This run uses the ASAP7 PDK with modified .lib files. The gates' delay, capacitance and power values were changed, so the results differ from those of the original ASAP7. The other PDK files (.lef, .gds, wire RC) are unchanged.

[src/rtl/match_controller_pkg.sv]
// Shared constants for the Pong match sequencer: state encodings, score display offsets
// and the saturating score increment.
package match_controller_pkg;

  localparam logic [2:0] MS_IDLE      = 3'd0;
  localparam logic [2:0] MS_SERVE     = 3'd1;
  localparam logic [2:0] MS_PLAY      = 3'd2;
  localparam logic [2:0] MS_POINT     = 3'd3;
  localparam logic [2:0] MS_GAME_OVER = 3'd4;

  localparam logic [10:0] LEFT_SCORE_OFFSET  = 11'd200;
  localparam logic [10:0] RIGHT_SCORE_OFFSET = 11'd420;

  function automatic logic [2:0] sat_inc(input logic [2:0] s, input logic [2:0] lim);
    return (s >= lim) ? lim : s + 3'd1;
  endfunction

endpackage

[src/rtl/match_controller_if.sv]
// Match controller bus: frame/goal/start inputs and the score, display and ball-control outputs.
interface match_controller_if;
  logic       frame_tick;
  logic       start;
  logic       goal_left;
  logic       goal_right;
  logic [2:0] score_left;
  logic [2:0] score_right;
  logic       show_left;
  logic       show_right;
  logic       ball_reset;
  logic       serve_dir;
  logic       game_over;
  logic       winner;

  modport master (
    output frame_tick, start, goal_left, goal_right,
    input  score_left, score_right, show_left, show_right,
           ball_reset, serve_dir, game_over, winner
  );

  modport slave (
    input  frame_tick, start, goal_left, goal_right,
    output score_left, score_right, show_left, show_right,
           ball_reset, serve_dir, game_over, winner
  );
endinterface

[src/rtl/match_controller_frame_delay.sv]
// 8-bit frame_tick counter: done pulses on the limit-th tick and the count restarts from 0.
module match_controller_frame_delay (
  input  logic       clk,
  input  logic       reset,
  input  logic       clear,
  input  logic       tick,
  input  logic [7:0] limit,
  output logic       done
);
  logic [7:0] count;

  // done is independent of clear so callers may derive clear from done
  assign done = tick && (count == limit - 8'd1);

  always_ff @(posedge clk or posedge reset) begin
    if (reset)
      count <= '0;
    else if (clear || done)
      count <= '0;
    else if (tick)
      count <= count + 8'd1;
  end
endmodule

[src/rtl/match_controller.sv]
// Pong match sequencer: owns both scores and sequences IDLE/SERVE/PLAY/POINT/GAME_OVER,
// timing every hold period in frames.
module match_controller
  import match_controller_pkg::*;
#(
  parameter int WIN_SCORE    = 7,
  parameter int SERVE_FRAMES = 60,
  parameter int POINT_FRAMES = 90,
  parameter int BLINK_FRAMES = 30
) (
  input logic               clk,
  input logic               reset,
  match_controller_if.slave bus
);
  localparam logic [2:0] WIN = 3'(WIN_SCORE);

  logic [2:0] state;
  logic [2:0] score_l, score_r;
  logic       show_l, show_r, ball_rst, sdir, gover, win_r;
  logic       goal_any;
  logic       delay_tick, delay_clear, delay_done;
  logic       blink_tick, blink_clear, blink_done;
  logic [7:0] delay_limit;

  always_comb begin
    goal_any    = bus.goal_left | bus.goal_right;
    delay_tick  = bus.frame_tick && (state == MS_SERVE || state == MS_POINT);
    delay_limit = (state == MS_POINT) ? 8'(POINT_FRAMES) : 8'(SERVE_FRAMES);
    blink_tick  = bus.frame_tick && (state == MS_GAME_OVER);
    blink_clear = (state != MS_GAME_OVER);
    delay_clear = 1'b0;
    case (state)
      MS_IDLE, MS_GAME_OVER: delay_clear = bus.start;
      MS_SERVE, MS_POINT:    delay_clear = delay_done;
      MS_PLAY:               delay_clear = goal_any;
      default:               delay_clear = 1'b1;
    endcase
  end

  match_controller_frame_delay u_delay (
    .clk   (clk),
    .reset (reset),
    .clear (delay_clear),
    .tick  (delay_tick),
    .limit (delay_limit),
    .done  (delay_done)
  );

  match_controller_frame_delay u_blink (
    .clk   (clk),
    .reset (reset),
    .clear (blink_clear),
    .tick  (blink_tick),
    .limit (8'(BLINK_FRAMES)),
    .done  (blink_done)
  );

  always_ff @(posedge clk or posedge reset) begin
    if (reset) begin
      state    <= MS_IDLE;
      score_l  <= '0;
      score_r  <= '0;
      show_l   <= 1'b1;
      show_r   <= 1'b1;
      ball_rst <= 1'b1;
      sdir     <= 1'b0;
      gover    <= 1'b0;
      win_r    <= 1'b0;
    end else begin
      case (state)
        MS_IDLE: begin
          ball_rst <= 1'b1;
          if (bus.start) begin
            state   <= MS_SERVE;
            score_l <= '0;
            score_r <= '0;
          end
        end
        MS_SERVE: begin
          if (delay_done) begin
            state    <= MS_PLAY;
            ball_rst <= 1'b0;
          end
        end
        MS_PLAY: begin
          if (goal_any) begin
            state    <= MS_POINT;
            ball_rst <= 1'b1;
            // simultaneous goals cancel: no score, serve direction kept
            if (bus.goal_right && !bus.goal_left) begin
              score_l <= sat_inc(score_l, WIN);
              sdir    <= 1'b1;
            end else if (bus.goal_left && !bus.goal_right) begin
              score_r <= sat_inc(score_r, WIN);
              sdir    <= 1'b0;
            end
          end
        end
        MS_POINT: begin
          if (delay_done) begin
            if (score_l == WIN || score_r == WIN) begin
              state  <= MS_GAME_OVER;
              gover  <= 1'b1;
              win_r  <= (score_r == WIN);
              show_r <= (score_r != WIN);
              show_l <= (score_r == WIN);
            end else begin
              state <= MS_SERVE;
            end
          end
        end
        MS_GAME_OVER: begin
          if (bus.start) begin
            state  <= MS_IDLE;
            gover  <= 1'b0;
            show_l <= 1'b1;
            show_r <= 1'b1;
          end else if (blink_done) begin
            if (win_r) show_r <= ~show_r;
            else       show_l <= ~show_l;
          end
        end
        default: state <= MS_IDLE;
      endcase
    end
  end

  assign bus.score_left  = score_l;
  assign bus.score_right = score_r;
  assign bus.show_left   = show_l;
  assign bus.show_right  = show_r;
  assign bus.ball_reset  = ball_rst;
  assign bus.serve_dir   = sdir;
  assign bus.game_over   = gover;
  assign bus.winner      = win_r;
endmodule

[src/flat_wrapper.sv]
// flat-port wrapper written by rule: the top's interface ports become plain ports
module match_controller_flat import match_controller_pkg::*;
#(
  parameter int WIN_SCORE    = 7,
  parameter int SERVE_FRAMES = 60,
  parameter int POINT_FRAMES = 90,
  parameter int BLINK_FRAMES = 30
)
  (clk, reset, bus_frame_tick, bus_start, bus_goal_left, bus_goal_right, bus_score_left, bus_score_right, bus_show_left, bus_show_right, bus_ball_reset, bus_serve_dir, bus_game_over, bus_winner);
  match_controller_if bus_i ();
  input logic clk;
  input logic reset;
  input wire logic [$bits(bus_i.frame_tick)-1:0] bus_frame_tick;
  input wire logic [$bits(bus_i.start)-1:0] bus_start;
  input wire logic [$bits(bus_i.goal_left)-1:0] bus_goal_left;
  input wire logic [$bits(bus_i.goal_right)-1:0] bus_goal_right;
  output wire logic [$bits(bus_i.score_left)-1:0] bus_score_left;
  output wire logic [$bits(bus_i.score_right)-1:0] bus_score_right;
  output wire logic [$bits(bus_i.show_left)-1:0] bus_show_left;
  output wire logic [$bits(bus_i.show_right)-1:0] bus_show_right;
  output wire logic [$bits(bus_i.ball_reset)-1:0] bus_ball_reset;
  output wire logic [$bits(bus_i.serve_dir)-1:0] bus_serve_dir;
  output wire logic [$bits(bus_i.game_over)-1:0] bus_game_over;
  output wire logic [$bits(bus_i.winner)-1:0] bus_winner;
  assign bus_i.frame_tick = bus_frame_tick;
  assign bus_i.start = bus_start;
  assign bus_i.goal_left = bus_goal_left;
  assign bus_i.goal_right = bus_goal_right;
  assign bus_score_left = bus_i.score_left;
  assign bus_score_right = bus_i.score_right;
  assign bus_show_left = bus_i.show_left;
  assign bus_show_right = bus_i.show_right;
  assign bus_ball_reset = bus_i.ball_reset;
  assign bus_serve_dir = bus_i.serve_dir;
  assign bus_game_over = bus_i.game_over;
  assign bus_winner = bus_i.winner;
  match_controller #(.WIN_SCORE(WIN_SCORE), .SERVE_FRAMES(SERVE_FRAMES), .POINT_FRAMES(POINT_FRAMES), .BLINK_FRAMES(BLINK_FRAMES)) u_core (.clk(clk), .reset(reset), .bus(bus_i));
endmodule
[config.mk]
export PLATFORM = asap7
export DESIGN_NAME = match_controller_flat
export DESIGN_NICKNAME = d
export VERILOG_FILES = /design/src/rtl/match_controller_pkg.sv /design/src/rtl/match_controller_if.sv /design/src/rtl/match_controller_frame_delay.sv /design/src/rtl/match_controller.sv /design/src/flat_wrapper.sv
export SDC_FILE = /design/constraint.sdc
export NUM_CORES = 1
export LEC_CHECK = 0
export BC_NLDM_LIB_FILES = /design/modified/asap7sc7p5t_AO_RVT_FF_nldm_211120.lib /design/modified/asap7sc7p5t_INVBUF_RVT_FF_nldm_220122.lib /design/modified/asap7sc7p5t_OA_RVT_FF_nldm_211120.lib /design/modified/asap7sc7p5t_SIMPLE_RVT_FF_nldm_211120.lib /design/modified/asap7sc7p5t_SEQ_RVT_FF_nldm_220123.lib
export BUFFER_PORTS_ARGS = -buffer_cell BUFx4_ASAP7_75t_R
export CAP_MARGIN = 25
export CORE_MARGIN = 1.5
export CORE_UTILIZATION = 55
export CORNER = BC
export CTS_CLUSTER_SIZE = 40
export DETAILED_ROUTE_END_ITERATION = 10
export GPL_ROUTABILITY_DRIVEN = 0
export GPL_TIMING_DRIVEN = 0
export PLACE_DENSITY = 0.75
export SETUP_SLACK_MARGIN = 50.0
export SYNTH_ARGS = -nofsm -noshare
export SYNTH_HDL_FRONTEND = slang
export SYNTH_HIERARCHICAL = 1
export SYNTH_MINIMUM_KEEP_SIZE = 0
export SYNTH_SLANG_ARGS = --single-unit
[constraint.sdc]
# times in ps, capacitances in fF
create_clock -name clk -period 1165 [get_ports clk]
set_clock_uncertainty 5 [all_clocks]
set_input_delay 58.25 -clock clk [delete_from_list [all_inputs] [get_ports clk]]
set_output_delay 58.25 -clock clk [all_outputs]
set_load 2 [all_outputs]
[asap7_excerpts/config.mk]
# From asap7/config.mk (excerpt)
# A value set with ?= is a default, which the design's own settings replace.
export DONT_USE_CELLS          = *x1p*_ASAP7* *xp*_ASAP7*
export DONT_USE_CELLS          += SDF* ICG*
export PLACE_DENSITY ?= 0.60
export MIN_ROUTING_LAYER       ?= M2
export MIN_CLK_ROUTING_LAYER   ?= M4
export MAX_ROUTING_LAYER       ?= M7
[asap7_excerpts/tech.lef]
# From asap7/lef/asap7_tech_1x_201209.lef (excerpt)
LAYER M2
  TYPE ROUTING ;
  DIRECTION HORIZONTAL ;
  WIDTH 0.018 ;
  PITCH 0.045 0.036 ;
END M2
LAYER M3
  TYPE ROUTING ;
  DIRECTION VERTICAL ;
  PITCH 0.036 ;
  WIDTH 0.018 ;
END M3
LAYER M4
  TYPE ROUTING ;
  DIRECTION HORIZONTAL ;
  PITCH 0.048 ;
  WIDTH 0.024 ;
END M4
LAYER M5
  TYPE ROUTING ;
  DIRECTION VERTICAL ;
  PITCH 0.048 ;
  WIDTH 0.024 ;
END M5
LAYER M6
  TYPE ROUTING ;
  DIRECTION HORIZONTAL ;
  PITCH 0.064 ;
  WIDTH 0.032 ;
END M6
LAYER M7
  TYPE ROUTING ;
  DIRECTION VERTICAL ;
  PITCH 0.064 ;
  WIDTH 0.032 ;
  TYPE ROUTING ;
  DIRECTION VERTICAL ;
END M7
# From asap7/lef/asap7sc7p5t_28_R_1x_220121a.lef (excerpt)
SITE asap7sc7p5t
  CLASS CORE ;
  SIZE 0.054 BY 0.270 ;
END asap7sc7p5t
[asap7_excerpts/setRC.tcl]
# From asap7/setRC.tcl (excerpt)
# Resistance in kohm and capacitance in fF, per um of wire. Final timing uses extracted values instead.
set_layer_rc -layer M2 -resistance 4.62311E-02 -capacitance 1.84542E-01
set_layer_rc -layer M3 -resistance 3.63251E-02 -capacitance 1.53955E-01
set_layer_rc -layer M4 -resistance 2.03083E-02 -capacitance 1.89434E-01
set_layer_rc -layer M5 -resistance 1.93005E-02 -capacitance 1.71593E-01
set_layer_rc -layer M6 -resistance 1.18619E-02 -capacitance 1.76146E-01
set_layer_rc -layer M7 -resistance 1.25311E-02 -capacitance 1.47030E-01
set_wire_rc -signal -resistance 3.23151E-02 -capacitance 1.73323E-01
set_wire_rc -clock -resistance 5.13971E-02 -capacitance 1.44549E-01
[asap7_excerpts/modified/cells.lib]
/* Modified .lib (not the original ASAP7 values) */
/* Excerpt of the modified library that the flow read. It holds, for a selection of cell families,
   the type with the most total area after synthesis of run 1. It also covers part of the worst
   setup path after layout of run 1. Delay tables are given for some arcs of that path, cut to the
   rows and columns near its slews and loads. Where several tables fit an arc's edges, the slowest
   sets its delay; tables that set no delay on this path are left out. The other tables are samples,
   cut to their first index points. Units and nominal conditions, the same in each file, are given
   once. Other cells, attributes and tables are omitted. */
/* /design/modified/asap7sc7p5t_AO_RVT_FF_nldm_211120.lib (modified) */
library (asap7sc7p5t_AO_RVT_FF_nldm_211120) {
  delay_model : table_lookup;
  capacitive_load_unit (1,ff);
  leakage_power_unit : "1pW";
  time_unit : "1ps";
  voltage_unit : "1V";
  input_threshold_pct_fall : 50;
  input_threshold_pct_rise : 50;
  nom_voltage : 0.77;
  output_threshold_pct_fall : 50;
  output_threshold_pct_rise : 50;
  slew_lower_threshold_pct_fall : 10;
  slew_lower_threshold_pct_rise : 10;
  slew_upper_threshold_pct_fall : 90;
  slew_upper_threshold_pct_rise : 90;
  lu_table_template (delay_template_7x7_x1) {
    variable_1 : input_net_transition;
    variable_2 : total_output_net_capacitance;
  }
  cell (AO21x1_ASAP7_75t_R) {
    area : 0.08748;
    leakage_power () {
      value : 86.1159;
    }
    pin (Y) {
      direction : output;
      function : "(A1 * A2) + (B)";
      timing () {
        related_pin : "A1";
        timing_sense : positive_unate;
        timing_type : combinational;
        cell_rise (delay_template_7x7_x1) {
          index_1 ("5, 10, 20");
          index_2 ("0.72, 1.44, 2.88");
          values ( \
            "24.611, 29.1512, 37.2834", \
            "26.3634, 30.911, 39.0324", \
            "29.2648, 33.8956, 42.1034" \
          );
        }
      }
    }
    pin (A1) {
      direction : input;
      capacitance : 0.713009;
    }
    pin (A2) {
      direction : input;
      capacitance : 0.729299;
    }
    pin (B) {
      direction : input;
      capacitance : 0.729632;
    }
  }
}
/* /design/modified/asap7sc7p5t_INVBUF_RVT_FF_nldm_220122.lib (modified) */
library (asap7sc7p5t_INVBUF_RVT_FF_nldm_211120) {
  lu_table_template (delay_template_7x7_x1) {
    variable_1 : input_net_transition;
    variable_2 : total_output_net_capacitance;
  }
  cell (BUFx3_ASAP7_75t_R) {
    area : 0.08748;
    leakage_power () {
      value : 108.286;
    }
    pin (Y) {
      direction : output;
      function : "A";
    }
    pin (A) {
      direction : input;
      capacitance : 0.818345;
    }
  }
  cell (BUFx4f_ASAP7_75t_R) {
    area : 0.11664;
    pin (Y) {
      direction : output;
      function : "A";
      timing () {
        related_pin : "A";
        timing_sense : positive_unate;
        timing_type : combinational;
        cell_rise (delay_template_7x7_x1) {
          index_1 ("20, 40, 80");
          index_2 ("5.76, 11.52");
          values ( \
            "25.4003, 30.9304", \
            "30.2601, 35.913", \
            "36.5927, 42.2736" \
          );
        }
      }
    }
    pin (A) {
      direction : input;
      capacitance : 1.28614;
    }
  }
  cell (INVx1_ASAP7_75t_R) {
    area : 0.04374;
    leakage_power () {
      value : 47.6197;
    }
    pin (Y) {
      direction : output;
      function : "!A";
      timing () {
        related_pin : "A";
        timing_sense : negative_unate;
        timing_type : combinational;
        cell_rise (delay_template_7x7_x1) {
          index_1 ("40, 80");
          index_2 ("2.88, 5.76, 11.52, 23.04");
          values ( \
            "28.0873, 40.0973, 60.1037, 99.6154", \
            "37.8079, 53.9763, 78.1985, 117.85" \
          );
        }
      }
    }
    pin (A) {
      direction : input;
      capacitance : 0.840971;
    }
  }
}
/* /design/modified/asap7sc7p5t_OA_RVT_FF_nldm_211120.lib (modified) */
library (asap7sc7p5t_OA_RVT_FF_nldm_211120) {
  lu_table_template (delay_template_7x7_x1) {
    variable_1 : input_net_transition;
    variable_2 : total_output_net_capacitance;
  }
  cell (OA21x2_ASAP7_75t_R) {
    area : 0.10206;
    leakage_power () {
      value : 124.313;
    }
    pin (Y) {
      direction : output;
      function : "(A1 * B) + (A2 * B)";
      timing () {
        related_pin : "B";
        timing_sense : positive_unate;
        timing_type : combinational;
        when : "(A1 * !A2)";
        cell_rise (delay_template_7x7_x1) {
          index_1 ("5, 10, 20");
          index_2 ("1.44, 2.88, 5.76");
          values ( \
            "20.2758, 23.4644, 28.9378", \
            "21.4234, 24.61, 30.0838", \
            "23.6645, 26.8466, 32.3248" \
          );
        }
      }
    }
    pin (A1) {
      direction : input;
      capacitance : 0.537971;
    }
    pin (A2) {
      direction : input;
      capacitance : 0.564186;
    }
    pin (B) {
      direction : input;
      capacitance : 0.553599;
    }
  }
}
/* /design/modified/asap7sc7p5t_SIMPLE_RVT_FF_nldm_211120.lib (modified) */
library (asap7sc7p5t_SIMPLE_RVT_FF_nldm_250407) {
  lu_table_template (delay_template_7x7) {
    variable_1 : input_net_transition;
    variable_2 : total_output_net_capacitance;
  }
  power_lut_template (power_template_7x7) {
    variable_1 : input_transition_time;
    variable_2 : total_output_net_capacitance;
  }
  cell (AND3x1_ASAP7_75t_R) {
    area : 0.08748;
    cell_leakage_power : 87.0511;
    leakage_power () {
      value : 87.0511;
    }
    pin (Y) {
      direction : output;
      function : "(A * B * C)";
    }
    pin (A) {
      direction : input;
      capacitance : 0.529191;
    }
    pin (B) {
      direction : input;
      capacitance : 0.496082;
    }
    pin (C) {
      direction : input;
      capacitance : 0.522788;
    }
  }
  cell (AND5x1_ASAP7_75t_R) {
    area : 0.11664;
    pin (Y) {
      direction : output;
      function : "(A * B * C * D * E)";
      timing () {
        related_pin : "D";
        timing_sense : positive_unate;
        timing_type : combinational;
        cell_rise (delay_template_7x7) {
          index_1 ("10, 20");
          index_2 ("5.76, 11.52");
          values ( \
            "47.6141, 64.9812", \
            "49.0573, 66.4023" \
          );
        }
      }
    }
    pin (A) {
      direction : input;
      capacitance : 0.458283;
    }
    pin (B) {
      direction : input;
      capacitance : 0.422042;
    }
    pin (C) {
      direction : input;
      capacitance : 0.420897;
    }
    pin (D) {
      direction : input;
      capacitance : 0.420636;
    }
    pin (E) {
      direction : input;
      capacitance : 0.453928;
    }
  }
  cell (NAND2x1_ASAP7_75t_R) {
    area : 0.08748;
    cell_leakage_power : 51.116;
    leakage_power () {
      value : 51.116;
    }
    pin (Y) {
      direction : output;
      function : "(!A) + (!B)";
      timing () {
        related_pin : "B";
        timing_sense : negative_unate;
        timing_type : combinational;
        cell_rise (delay_template_7x7) {
          index_1 ("10, 20, 40");
          index_2 ("0.72, 1.44, 2.88");
          values ( \
            "11.4717, 14.5771, 20.4186", \
            "14.7679, 18.8748, 25.3793", \
            "19.5947, 24.9753, 33.5144" \
          );
        }
      }
    }
    pin (A) {
      direction : input;
      capacitance : 1.11135;
    }
    pin (B) {
      direction : input;
      capacitance : 1.11297;
    }
  }
  cell (NOR2x1_ASAP7_75t_R) {
    area : 0.08748;
    cell_leakage_power : 58.7173;
    leakage_power () {
      value : 58.7173;
    }
    pin (Y) {
      direction : output;
      function : "(!A * !B)";
      timing () {
        related_pin : "B";
        timing_sense : negative_unate;
        timing_type : combinational;
        cell_fall (delay_template_7x7) {
          index_1 ("20, 40");
          index_2 ("2.88, 5.76");
          values ( \
            "30.4401, 43.897", \
            "39.0144, 55.6805" \
          );
        }
      }
      internal_power () {
        related_pin : "B";
        rise_power (power_template_7x7) {
          index_1 ("5, 10, 20");
          index_2 ("0.72, 1.44, 2.88");
          values ( \
            "0.641055, 0.65587, 0.667785", \
            "0.624583, 0.636869, 0.65306", \
            "0.621673, 0.627906, 0.638232" \
          );
        }
      }
    }
    pin (A) {
      direction : input;
      capacitance : 1.15481;
    }
    pin (B) {
      direction : input;
      capacitance : 1.17044;
    }
  }
  cell (OR3x1_ASAP7_75t_R) {
    area : 0.08748;
    cell_leakage_power : 53.877;
    leakage_power () {
      value : 53.877;
    }
    pin (Y) {
      direction : output;
      function : "(A) + (B) + (C)";
      timing () {
        related_pin : "C";
        timing_sense : positive_unate;
        timing_type : combinational;
        cell_fall (delay_template_7x7) {
          index_1 ("10, 20");
          index_2 ("0.72, 1.44");
          values ( \
            "42.2966, 47.5571", \
            "45.7872, 51.0235" \
          );
        }
      }
    }
    pin (A) {
      direction : input;
      capacitance : 0.568715;
    }
    pin (B) {
      direction : input;
      capacitance : 0.533473;
    }
    pin (C) {
      direction : input;
      capacitance : 0.562253;
    }
  }
  cell (TIEHIx1_ASAP7_75t_R) {
    area : 0.04374;
    cell_leakage_power : 0.605392;
    leakage_power () {
      value : 0.605392;
    }
    pin (H) {
      direction : output;
      function : "1";
    }
  }
  cell (XNOR2x2_ASAP7_75t_R) {
    area : 0.16038;
    cell_leakage_power : 101.881;
    leakage_power () {
      value : 101.881;
    }
    pin (Y) {
      direction : output;
      function : "(A * B) + (!A * !B)";
      timing () {
        related_pin : "B";
        timing_sense : positive_unate;
        timing_type : combinational;
        when : "A";
        cell_fall (delay_template_7x7) {
          index_1 ("5, 10, 20");
          index_2 ("1.44, 2.88, 5.76");
          values ( \
            "28.9467, 32.9664, 39.5914", \
            "30.6159, 34.6315, 41.2632", \
            "33.9493, 37.9429, 44.5953" \
          );
        }
      }
      internal_power () {
        related_pin : "B";
        rise_power (power_template_7x7) {
          index_1 ("5, 10, 20");
          index_2 ("1.44, 2.88");
          values ( \
            "1.16595, 1.18435", \
            "1.15481, 1.17211", \
            "1.14806, 1.1657" \
          );
        }
      }
    }
    pin (A) {
      direction : input;
      capacitance : 0.919904;
    }
    pin (B) {
      direction : input;
      capacitance : 0.862189;
    }
  }
}
/* /design/modified/asap7sc7p5t_SEQ_RVT_FF_nldm_220123.lib (modified) */
library (asap7sc7p5t_SEQ_RVT_FF_nldm_220123) {
  lu_table_template (delay_template_7x7) {
    variable_1 : input_net_transition;
    variable_2 : total_output_net_capacitance;
  }
  power_lut_template (passive_power_template_7x1) {
    variable_1 : input_transition_time;
  }
  cell (DFFASRHQNx1_ASAP7_75t_R) {
    area : 0.37908;
    leakage_power () {
      value : 232.619;
    }
    pin (QN) {
      direction : output;
      function : "IQN";
      timing () {
        related_pin : "CLK";
        timing_sense : non_unate;
        timing_type : rising_edge;
        cell_rise (delay_template_7x7) {
          index_1 ("10, 20, 40");
          index_2 ("0.72, 1.44");
          values ( \
            "51.9197, 56.7013", \
            "55.5752, 60.3574", \
            "60.8949, 65.6585" \
          );
        }
      }
    }
    pin (CLK) {
      direction : input;
      capacitance : 0.553467;
      internal_power () {
        when : "(!D * !RESETN * !SETN * !QN)";
        rise_power (passive_power_template_7x1) {
          index_1 ("5, 10, 20");
          values ( \
            "0.30774, 0.303287, 0.298974" \
          );
        }
      }
    }
    pin (D) {
      direction : input;
      capacitance : 0.685772;
    }
    pin (RESETN) {
      direction : input;
      capacitance : 0.8832;
    }
    pin (SETN) {
      direction : input;
      capacitance : 1.28091;
    }
    ff (IQN,IQNN) {
      clear : "!SETN";
      clocked_on : "CLK";
      next_state : "!D";
      preset : "!RESETN";
    }
  }
}
The following results are with the modified .lib, not the original.
; The excerpt's cells in the synthesized netlist of run 1
[synth_cell_usage]
columns = cell, n, total_area_um2
row1 = DFFASRHQNx1, 31, 11.751
row2 = XNOR2x2, 20, 3.208
row3 = NOR2x1, 21, 1.837
row4 = AO21x1, 19, 1.662
row5 = INVx1, 36, 1.575
row6 = OA21x2, 14, 1.429
row7 = OR3x1, 13, 1.137
row8 = NAND2x1, 11, 0.962
row9 = AND3x1, 9, 0.787
row10 = BUFx3, 7, 0.612
row11 = TIEHIx1, 3, 0.131
row12 = AND5x1, 1, 0.117
row13 = BUFx4f, 1, 0.117
row14 = other types (30), 97, 12.291
row15 = total, 283, 37.616

; Worst setup path after layout of run 1, arc by arc
; Extracted parasitics: loads include the wires, and delays are computed at the effective capacitance, not at the whole load.
[layout_path_start]
path_kind = flip-flop to flip-flop
launch_clk_at_ps = 53.0
[layout_arcs]
columns = cell, pins, edge_in_out, wire_delay_in_ps, input_slew_ps, fanout, load_fF, cell_delay_ps
row1 = DFFASRHQNx1, CLK->QN, rise->rise, 0.0, 30.8, 1, 1.39, 62.8
row2 = BUFx4f, A->Y, rise->rise, 0.1, 24.2, 10, 7.91, 27.8
row3 = INVx1, A->Y, rise->fall, 1.6, 22.2, 2, 1.22, 12.6
row4 = OR3x1, C->Y, fall->fall, 0.0, 15.0, 1, 0.81, 44.7
row5 = BUFx2, A->Y, fall->fall, 0.1, 19.3, 16, 15.51, 46.7
row6 = INVx1, A->Y, fall->rise, 2.9, 60.2, 9, 7.64, 54.0
row7 = XOR2x2, B->Y, rise->fall, 0.4, 76.2, 2, 2.12, 51.1
row8 = OR3x2, C->Y, fall->fall, 0.1, 18.2, 2, 2.39, 58.6
row9 = NAND2x1, B->Y, fall->rise, 0.2, 28.4, 1, 0.70, 16.6
row10 = AND5x1, D->Y, rise->rise, 0.1, 17.9, 5, 3.84, 42.8
row11 = OR3x1, C->Y, rise->rise, 0.3, 33.4, 1, 0.62, 33.8
row12 = OA21x2, B->Y, rise->rise, 0.0, 14.0, 1, 0.67, 20.6
row13 = OA21x2, B->Y, rise->rise, 0.1, 8.8, 5, 4.79, 27.6
row14 = NOR2x1, B->Y, rise->fall, 1.0, 25.6, 4, 2.90, 32.8
row15 = OR4x1, C->Y, fall->fall, 0.3, 44.8, 4, 3.60, 83.8
row16 = OR3x2, C->Y, fall->fall, 0.7, 53.4, 1, 0.82, 62.0
row17 = XNOR2x2, B->Y, fall->fall, 0.1, 18.4, 1, 1.30, 33.0
row18 = NOR2x1, B->Y, fall->rise, 0.1, 13.4, 1, 0.74, 15.6
[layout_path_end]
t_arrival_ps = 788.0
required_time_ps = 1195.0
setup_slack_ps = 407.0

The following results are with the modified .lib, not the original.
==> results.md, run 1 <==
- Seq pwr share: 0.334
- Period utilisation layout: 0.6506
- Remaining DRCs: 0
- Commonest non-fill, non-tap cells in the layout: TIEHIx1 (53), INVx1 (36), DFFASRHQNx1 (31)
- Final Setup Violations: 0
- Gate power share: 0.428
- Die Wd: 11.27 um
- GRT Residual Overflow: 0
- Syn Std Cell Area: about 38 sq um
- Num CTS Buffers: 5
- Clk Latency, worst-skew pair: 54 ps
- Leakage Power: 24.17 nW
- Endpoint type of the worst setup path: register
- CP Data Required Time: 1195 ps
- CP Class: register to register
- Via density: 6.048
- Die area: roughly 130 sq um
- Final hold vios: 0
- Placed cells: ~430
- CTS sink cnt: 31
- Initial drt markers: 35
- Ys Warns: 35
- Net Sw Frac: 0.4215
- TNS Setup: 0 ps
- Fin nets: 384
- Remaining antenna violation count: 0
- Worst-margin pin slew: around 140 ps
- Synth cell types: 43
- Max-slew violation count: 0
- Startpoint class of the critical path: register
- Internal Power: approximately 0.072 mW
- Rows: 30
- Clk root buf: BUFx2
- Largest net degree at the start of global routing: 17
- Final worst setup slack: 407.0 ps
- Ys async rst share: 1.000
- Drt pass-1 iters: 2
- GRT Total Usage: 0.06280
- CTS tree: built
- NetSw: approximately 0.053 mW
- Wire per inst: 1.383 um
- Fin util: 0.6768
- IO Count: 18
- Share of cells above drive strength 1: 0.3272
- Worst R2R Path Depth: 17
- Most common cell after layout, fill and taps aside: TIEHIx1
- Type of the worst min-delay path: primary input to async pin
- M4 Use GR: 0.01670
- Run status: finished clean
- F_max: around 1300 MHz
- Cts hold-fix bufs: 0
- First-pass GRT wire length: between 1000 and 1500 um
- Hpwl dp: around 480 um
- PwrDens: around 2800 nW/um^2
- Placed cell area: ~44 sq um
- Clock Power Share: 0.238
- Sequential fraction of the synthesis area: 0.3124
- Port Buffer Count: 17
- Area Overhead vs Synth: 19.61%
- Antenna diode count: 0
- WHS: between 15 and 20 ps
- Critical path arrival: 788 ps
- CTS Buffer Depth: 2
- Post-layout instance area: 44.99 sq um
- Initial cell density of the core: 0.5658
- Tmin final: about 760 ps
- DR vias: 2,655
- Post-synthesis register bit count: 31
- Reg clk slew, reported paths: 32 ps
- Die height: ~11 um
- Max rail drop VDD: 0.0009539 V
- Avg Cell Area, Syn: around 0.13 sq um
- # resized after CTS: 0
- Core area: ~66 sq um
- CP Max Fanout: 16
- RSZ-0062 raised after global routing: false
- Synth Instances: 283
- M3 Use GR: 0.1298
- Worst slew margin: 0.5626
- Post-Route WL: around 600 um
- Top_reg_cell synth: DFFASRHQNx1
- Maximum capacitance violations: 0
- Final std cells w/o fill: roughly 440
- Grt peak-use layer: M2
- Setup WS pre-CTS: roughly 420 ps
- Final total power: 0.1253 mW
- Vias in the first global route: roughly 2,500
- Post-CTS setup buffer count: 0
- Grt M2 use: 0.1416
- CTS H-tree depth: 2
cell type report:
type                       count  area, sq um
sequential                    31        11.75
tap                           60        1.750
tie                           75        3.281
timing repair buffer          17        1.735
inverter                      36        1.575
clock buffer                   8       0.7873
multi-input combinational    199        23.02
fill                         383        21.49
buffer                        13        1.094
sequential cells by signal, indices dropped and copies added, names as in the netlist:
signal,count
u_core/bus.ball_reset,1
u_core/bus.game_over,1
u_core/bus.score_left,3
u_core/bus.score_right,3
u_core/bus.serve_dir,1
u_core/bus.show_left,1
u_core/bus.show_right,1
u_core/bus.winner,1
u_core/state,3
u_core/u_blink/count,8
u_core/u_delay/count,8
final timing paths:
kind | startpoint | slack, ps | to
setup / recovery | u_core/state[2] | 407 | u_core/u_delay/count[7]
hold / removal | reset | 16 | u_core/u_blink/count[1]
setup reg to reg | u_core/state[2] | 407 | u_core/u_delay/count[7]
hold reg to reg | u_core/bus.ball_reset | 48 | u_core/bus.ball_reset
max in group asynchronous | reset | 1052 | u_core/bus.show_right
min in group clk | bus_goal_right | 23 | u_core/bus.serve_dir
metal layers:
metal / wire length, um / share of wire / vias up
M7: 0 / 0 / -
M6: 0 / 0 / 0
M5: 13 / 0.021 / 0
M4: 38 / 0.063 / 15
M3: 310 / 0.51 / 84
M2: 244 / 0.40 / 1479
M1: - / - / 1077
cell usage after synthesis (all sizes together), types with 4 or more instances:
| master | number | area share |
|---|---|---|
| OAI21 | 7 | 0.022 |
| AND3 | 9 | 0.021 |
| NOR2 | 22 | 0.053 |
| NAND3 | 4 | 0.017 |
| OA21 | 14 | 0.038 |
| OR4 | 7 | 0.021 |
| AOI21 | 9 | 0.028 |
| INV | 36 | 0.042 |
| NAND2 | 11 | 0.026 |
| XNOR2 | 21 | 0.090 |
| AO21 | 19 | 0.044 |
| OR3 | 21 | 0.053 |
| OA211 | 9 | 0.028 |
| OR2 | 8 | 0.020 |
| XOR2 | 8 | 0.034 |
| DFFASRHQN | 31 | 0.31 |
| BUF | 13 | 0.029 |
| AND4 | 4 | 0.011 |
| AND2 | 4 | 0.0093 |
power by group through the flow:
stage	logic (mW)	clock network, mW	registers [mW]
after global placement	0.0530	0	0.0426
after detailed placement	0.0534	0	0.0427
after CTS	0.0537	0.0300	0.0419
after floorplan	0.0442	0	0.0418
final	0.0536	0.0299	0.0418
after global routing	0.0564	0.0313	0.0424
critical path, stage by stage, from the launching register on:
cell and delay, ps:
DFFASRHQNx1 63, BUFx4f 28, INVx1 13, OR3x1 45, BUFx2 47, INVx1 54
XOR2x2 51, OR3x2 59, NAND2x1 17, AND5x1 43, OR3x1 34, OA21x2 21
OA21x2 28, NOR2x1 33, OR4x1 84, OR3x2 62, XNOR2x2 33, NOR2x1 16
logic make-up after synthesis:
family / after synthesis / share of synthesized area
compound gates: 73 / 0.2248
xor+xnor: 29 / 0.1240
buf+inv: 49 / 0.07093
flops: 31 / 0.3124
other cells: 4 / 0.004651
simple gates: 97 / 0.2632
No activity file was read; power rests on OpenSTA's default activity.
==> run 2: changes to the inputs <==
PLACE_DENSITY = 0.78   (was 0.75)
clock period = 605 ps   (was 1165 ps; I/O delays follow)
The following results are with the modified .lib, not the original.
==> results.md, run 2 (synthesis gave the netlist of run 1 again) <==
- F_max: 1607 MHz (was 1319 MHz)
- Num CTS Buffers: 5 (unchanged)
- DR vias: 2,748 (was 2,655)
- Max-slew violation count: 0 (unchanged)
- CTS tree: built (unchanged)
- Via density: 5.987 (was 6.048)
- Commonest non-fill, non-tap cells in the layout: TIEHIx1 (53), INVx1 (34), DFFASRHQNx1 (31) (was TIEHIx1 (53), INVx1 (36), DFFASRHQNx1 (31))
- Tmin final: 622.2 ps (was 758.0 ps)
- Drt pass-1 iters: 3 (was 2)
- Fin util: 0.7096 (was 0.6768)
- PwrDens: 5206 nW/um^2 (was 2785 nW/um^2)
- Period utilisation layout: 1.028 (was 0.6506)
- Slowest stage delay, CP: 66 ps (was 84 ps)
- Run status: finished with violations (was finished clean)
- Clk Latency, worst-skew pair: 54 ps (about the same)
- Final total power: 0.2456 mW (was 0.1253 mW)
- Seq pwr share: 0.328 (was 0.334)
- Max rail drop VDD: 0.001515 V (was 0.0009539 V)
- CP Class: register to register (unchanged)
- TNS Setup: -49.92 ps (was 0 ps)
- Placed cell area: 44.63 sq um (was 44.21 sq um)
- Worst slew margin: 0.5647 (was 0.5626)
- Area Overhead vs Synth: 25.43% (was 19.61%)
- Biggest registers after layout: u_core/u_blink/count: 8 flops, u_core/u_delay/count: 8 flops (unchanged)
- GRT Residual Overflow: 0 (unchanged)
- Critical path arrival: 654 ps (was 788 ps)
- CP max-delay cell: DFFASRHQNx1 (was OR4x1)
- Reg clk slew, reported paths: 33 ps (was 32 ps)
- Post-Route WL: 638 um (was 607 um)
- NetSw: 0.1067 mW (was 0.05282 mW)
- IO Count: 18 (unchanged)
- Most common cell after layout, fill and taps aside: TIEHIx1 (unchanged)
- Largest net degree at the start of global routing: 16 (was 17)
- CP cell instances: BUFx6f -> INVx3 -> OR3x1 -> BUFx5 -> INVx6 -> NOR2x2 -> AO21x1 -> NAND2x1 -> AND4x1 -> AND5x2 -> OR3x1 -> OA21x2 -> OA21x2 -> NOR2x2 -> OR4x1 -> OR3x2 -> XNOR2x2 -> NOR2x1 (was BUFx4f -> INVx1 -> OR3x1 -> BUFx2 -> INVx1 -> XOR2x2 -> OR3x2 -> NAND2x1 -> AND5x1 -> OR3x1 -> OA21x2 -> OA21x2 -> NOR2x1 -> OR4x1 -> OR3x2 -> XNOR2x2 -> NOR2x1)
- Die height: 11.27 um (unchanged)
- Endpoint type of the worst setup path: register (unchanged)
- Die Wd: 11.27 um (unchanged)
- Post-layout instance area: 47.18 sq um (was 44.99 sq um)
- CTS Buffer Depth: 2 (unchanged)
- Final worst setup slack: -17.16 ps (was 407.0 ps)
- Net Sw Frac: 0.4345 (was 0.4215)
- Placed cells: 431 (unchanged)
- First-pass GRT wire length: 1073 um (was 1055 um)
- CP Data Required Time: 636 ps (was 1195 ps)
- Final Setup Violations: 4 (was 0)
- Port Buffer Count: 17 (unchanged)
- Startpoint class of the critical path: register (unchanged)
- Failing checks: negative setup slack
- Wire per inst: 1.390 um (was 1.383 um)
- Clock Power Share: 0.184 (was 0.238)
- Gate power share: 0.488 (was 0.428)
- Final std cells w/o fill: 459 (was 439)
- Clk root buf: BUFx2 (unchanged)
- Vias in the first global route: 2,563 (was 2,464)
- RSZ-0062 raised after global routing: true (was false)
- Antenna diode count: 0 (unchanged)
- CTS H-tree depth: 2 (unchanged)
- Final hold vios: 0 (unchanged)
- CP Max Fanout: 7 (was 16)
- Type of the worst min-delay path: primary input to async pin (unchanged)
- CTS sink cnt: 31 (unchanged)
- Core area: 66.48 sq um (unchanged)
- Hpwl dp: 493.1 um (was 478.7 um)
- Leakage Power: 26.85 nW (was 24.17 nW)
- Rows: 30 (unchanged)
- Initial cell density of the core: 0.5658 (unchanged)
- Die area: 127.0 sq um (unchanged)
- Maximum capacitance violations: 0 (unchanged)
- GRT Total Usage: 0.06455 (was 0.06280)
- Worst-margin pin slew: 139.3 ps (was 140.0 ps)
- Remaining antenna violation count: 0 (unchanged)
- Fin nets: 404 (was 384)
- Remaining DRCs: 0 (unchanged)
- Initial drt markers: 77 (was 35)
- Internal Power: 0.1389 mW (was 0.07248 mW)
- Share of cells above drive strength 1: 0.3784 (was 0.3272)
[run 2: cell types whose count changed in the layout (fill, tap and decap cells not counted), moves of 2 or more]
cell / before / now
NOR2x2: 1 / 4
INVx1: 36 / 34
BUFx6f: 0 / 3
BUFx3: 7 / 25
BUFx8: 2 / 0
NOR2x1: 21 / 18
[run 2: area by class of cell]
| class | count | area [sq um] |
|---|---|---|
| timing repair buffer | 37 | 3.572 |
| fill | 394 | 19.30 |
| inverter | 36 | 1.677 |
| tap | 60 | 1.750 |
| multi-input combinational | 199 | 23.39 |
| buffer | 13 | 1.196 |
| sequential | 31 | 11.75 |
| clock inverter | 1 | 0.05832 |
| tie | 75 | 3.281 |
| clock buffer | 7 | 0.5103 |
[run 2: critical path, delay by kind of cell (launching register included)]
family                 cells  cell delay (ps)
AND/OR/NAND/NOR           10              326
flip-flops                 1               66
AO/OA/AOI/OAI              3               92
buffers and inverters      4               77
XOR/XNOR                   1               33
[run 2: per-stage QoR]
stage          hold slack [ps]  setup WS [ps]
2_1_floorplan            18.23         -35.11
3_3_place_gp             48.81         -65.87
3_5_place_dp             48.13         -70.11
4_1_cts                  3.264         -21.06
5_1_grt                  1.785         -32.52
6_report                 3.918         -17.16
[run 2: power by group through the flow]
stage          clock network (mW)  logic [mW]  registers (mW)
6_report                   0.0453       0.120          0.0805
5_1_grt                    0.0479       0.125          0.0815
4_1_cts                    0.0460       0.112          0.0806
3_5_place_dp                    0       0.105          0.0824
3_3_place_gp                    0       0.104          0.0821
2_1_floorplan                   0      0.0871          0.0806
[run 2: path summary, 6_finish.rpt]
| kind | from | end | slack [ps] | depth (start not counted) |
|---|---|---|---|---|
| max | u_core/state[2] | u_core/u_delay/count[7] | -17 | 18 |
| min | reset | u_core/u_delay/count[7] | 4 | 3 |
| min in group clk | bus_start | u_core/bus.game_over | 10 | 3 |
| max in group asynchronous | reset | u_core/bus.ball_reset | 504 | 3 |
| max reg2reg | u_core/state[2] | u_core/u_delay/count[7] | -17 | 18 |
| min reg2reg | u_core/bus.ball_reset | u_core/bus.ball_reset | 48 | 1 |
[run 2: what timing repair did]
action / 4_1_cts / 5_1_grt
endpoints found under the hold margin: 17 / 0
resized for setup: 5 / 1
hold buffers: 2 / 0
endpoints found under the setup margin: 8 / 8
setup buffers: 12 / 6
pin swaps: 12 / 7
[run 2: per-layer routing]
metal / vias up / global-route usage / wire length [um]
M1: 1117 / - / -
M2: 1532 / 0.1404 / 253
M3: 86 / 0.1397 / 339
M4: 13 / 0.01541 / 33
M5: 0 / 0.01560 / 12
M6: 0 / 0 / 0
M7: - / 0 / 0
==> run 3: changes to the inputs <==
SETUP_SLACK_MARGIN = 20.0   (was 50.0)
The following results are with the modified .lib, not the original.
==> results.md, run 3 (synthesis gave the netlist of run 1 again) <==
- Net Sw Frac: 0.4346 (was 0.4345)
- Post-layout instance area: 47.66 sq um (was 47.18 sq um)
- Most common cell after layout, fill and taps aside: TIEHIx1 (unchanged)
- Endpoint type of the worst setup path: register (unchanged)
- Post-Route WL: 681 um (was 638 um)
- WHS: 2.618 ps (was 3.918 ps)
- GRT Residual Overflow: 0 (unchanged)
- CP Max Fanout: 5 (was 7)
- GRT Total Usage: 0.06918 (was 0.06455)
- Routed M4 length: 48 um (was 33 um)
- Setup WS pre-CTS: -68.03 ps (was -70.11 ps)
- Antenna diode count: 0 (unchanged)
- Core area: 66.48 sq um (unchanged)
- Hpwl dp: 507.7 um (was 493.1 um)
- CTS Buffer Depth: 2 (unchanged)
- Slowest stage delay, CP: 65 ps (was 66 ps)
- M2 Wirelength: 256 um (was 253 um)
- IO Count: 18 (unchanged)
- Seq pwr share: 0.320 (was 0.328)
- Clk Latency, worst-skew pair: 55 ps (was 54 ps)
- Area Overhead vs Synth: 26.71% (was 25.43%)
- CTS H-tree depth: 2 (unchanged)
- Max rail drop VDD: 0.001604 V (was 0.001515 V)
- Internal Power: 0.1427 mW (was 0.1389 mW)
- CTS tree: built (unchanged)
- CP max-delay cell: OR4x1 (was DFFASRHQNx1)
- Clk root buf: BUFx2 (unchanged)
- PwrDens: 5296 nW/um^2 (was 5206 nW/um^2)
- Biggest registers after layout: u_core/u_blink/count: 8 flops, u_core/u_delay/count: 8 flops (unchanged)
- Share of cells above drive strength 1: 0.3846 (was 0.3784)
- Via density: 6.123 (was 5.987)
- CP Data Required Time: 637 ps (was 636 ps)
- Num CTS Buffers: 5 (unchanged)
- Final Setup Violations: 2 (was 4)
- NetSw: 0.1097 mW (was 0.1067 mW)
- Die area: 127.0 sq um (unchanged)
- Clock Power Share: 0.207 (was 0.184)
- M3 routed WL: 363 um (was 339 um)
- Period utilisation layout: 1.008 (was 1.028)
- Drt pass-1 iters: 3 (unchanged)
- First-pass GRT wire length: 1152 um (was 1073 um)
- Fin nets: 408 (was 404)
- Worst slew margin: 0.5665 (was 0.5647)
- Commonest non-fill, non-tap cells in the layout: TIEHIx1 (53), INVx1 (34), DFFASRHQNx1 (31) (unchanged)
- F_max: 1639 MHz (was 1607 MHz)
- Max-slew violation count: 0 (unchanged)
- Run status: finished with violations (unchanged)
- CP Class: register to register (unchanged)
- Critical path arrival: 642 ps (was 654 ps)
- Remaining DRCs: 0 (unchanged)
- Die height: 11.27 um (unchanged)
- Port Buffer Count: 17 (unchanged)
- Wire per inst: 1.471 um (was 1.390 um)
- CTS sink cnt: 31 (unchanged)
- Worst-margin pin slew: 138.7 ps (was 139.3 ps)
- Final worst setup slack: -5.033 ps (was -17.16 ps)
- Initial cell density of the core: 0.5658 (unchanged)
- Failing checks: negative setup slack (unchanged)
- Die Wd: 11.27 um (unchanged)
- Tmin final: 610.0 ps (was 622.2 ps)
- Startpoint class of the critical path: register (unchanged)
- RSZ-0062 raised after global routing: true (unchanged)
- Final hold vios: 0 (unchanged)
- Leakage Power: 27.51 nW (was 26.85 nW)
- Type of the worst min-delay path: primary input to async pin (unchanged)
- CP top delay family: simple AND/OR/NAND/NOR gates (unchanged)
- Gate power share: 0.473 (was 0.488)
- WP buf/inv: 4 (unchanged)
- Rows: 30 (unchanged)
- Placed cell area: 44.63 sq um (unchanged)
- Fill count: 385 (was 394)
- Largest net degree at the start of global routing: 16 (unchanged)
- Maximum capacitance violations: 0 (unchanged)
- CP cell instances: BUFx6f -> INVx3 -> OR3x1 -> BUFx5 -> INVx6 -> XOR2x2 -> OR3x2 -> NAND2x1 -> AND5x2 -> OR3x1 -> OA21x2 -> OA21x2 -> NOR2x2 -> OR4x1 -> OR3x2 -> XNOR2x2 -> NOR2x1 (was BUFx6f -> INVx3 -> OR3x1 -> BUFx5 -> INVx6 -> NOR2x2 -> AO21x1 -> NAND2x1 -> AND4x1 -> AND5x2 -> OR3x1 -> OA21x2 -> OA21x2 -> NOR2x2 -> OR4x1 -> OR3x2 -> XNOR2x2 -> NOR2x1)
- Remaining antenna violation count: 0 (unchanged)
- Reg clk slew, reported paths: 34 ps (was 33 ps)
- Initial drt markers: 40 (was 77)
- Final total power: 0.2524 mW (was 0.2456 mW)
- Vias in the first global route: 2,700 (was 2,563)
- DR vias: 2,835 (was 2,748)
## run 3: final cells by class
type                       instances  area (sq um)  area share
buffer                            13         1.196     0.02508
clock buffer                       6        0.5395     0.01132
clock inverter                     2        0.1312    0.002753
inverter                          36         1.677     0.03518
multi-input combinational        199         23.39      0.4907
sequential                        31         11.75      0.2466
tap                               60         1.750     0.03671
tie                               75         3.281     0.06883
timing repair buffer              40         3.864     0.08106
timing repair inverter             1       0.08748    0.001835
## run 3: repair_timing
action	in CTS	in global routing
setup endpoints to repair	6	5
endpoints found under the hold margin	17	0
cloned	1	0
setup buffers	18	3
resized for setup	5	1
pin swaps	11	5
hold buffers	2	0
## run 3: metrics by stage
stage	setup TNS (ps)	std cells	util
after floorplan	-35.60	354	-
after global placement	-117.5	431	0.6713
after detailed placement	-127.1	431	0.6713
after CTS	-6.492	460	0.7125
after global routing	-57.99	463	0.7169
final	-8.017	463	0.7169
## run 3: worst reg2reg max path: stages, from the launching register on
cell and delay [ps]:
DFFASRHQNx1 65, BUFx6f 23, INVx3 7, OR3x1 39
BUFx5 34, INVx6 16, XOR2x2 35, OR3x2 56
NAND2x1 19, AND5x2 29, OR3x1 27, OA21x2 21
OA21x2 26, NOR2x2 20, OR4x1 65, OR3x2 58
XNOR2x2 33, NOR2x1 16
## run 3: power groups by stage
stage | Clock, mW | Sequential, mW | Combinational (mW)
floorplan | 0 | 0.0806 | 0.0871
global placement | 0 | 0.0821 | 0.104
detailed placement | 0 | 0.0825 | 0.105
CTS | 0.0527 | 0.0807 | 0.117
global route | 0.0549 | 0.0819 | 0.125
finish | 0.0521 | 0.0808 | 0.119
## run 3: per-layer routing
layer / GRT usage / vias up / part of all wire
M5: 0.01461 / 0 / 0.019
M3: 0.1507 / 114 / 0.53
M6: 0 / 0 / 0
M4: 0.01574 / 14 / 0.070
M1: - / 1126 / -
M2: 0.1518 / 1581 / 0.38
M7: 0 / - / 0
## run 3: worst paths after layout
check,from,end,cells past startpoint,slack (ps)
setup / recovery,u_core/state[2],u_core/u_delay/count[7],17,-5
hold / removal,reset,u_core/u_delay/count[0],3,3
setup reg to reg,u_core/state[2],u_core/u_delay/count[7],17,-5
hold reg to reg,u_core/bus.ball_reset,u_core/bus.ball_reset,1,47
max in group asynchronous,reset,u_core/bus.show_left,3,504
min in group clk,bus_start,u_core/bus.game_over,3,8
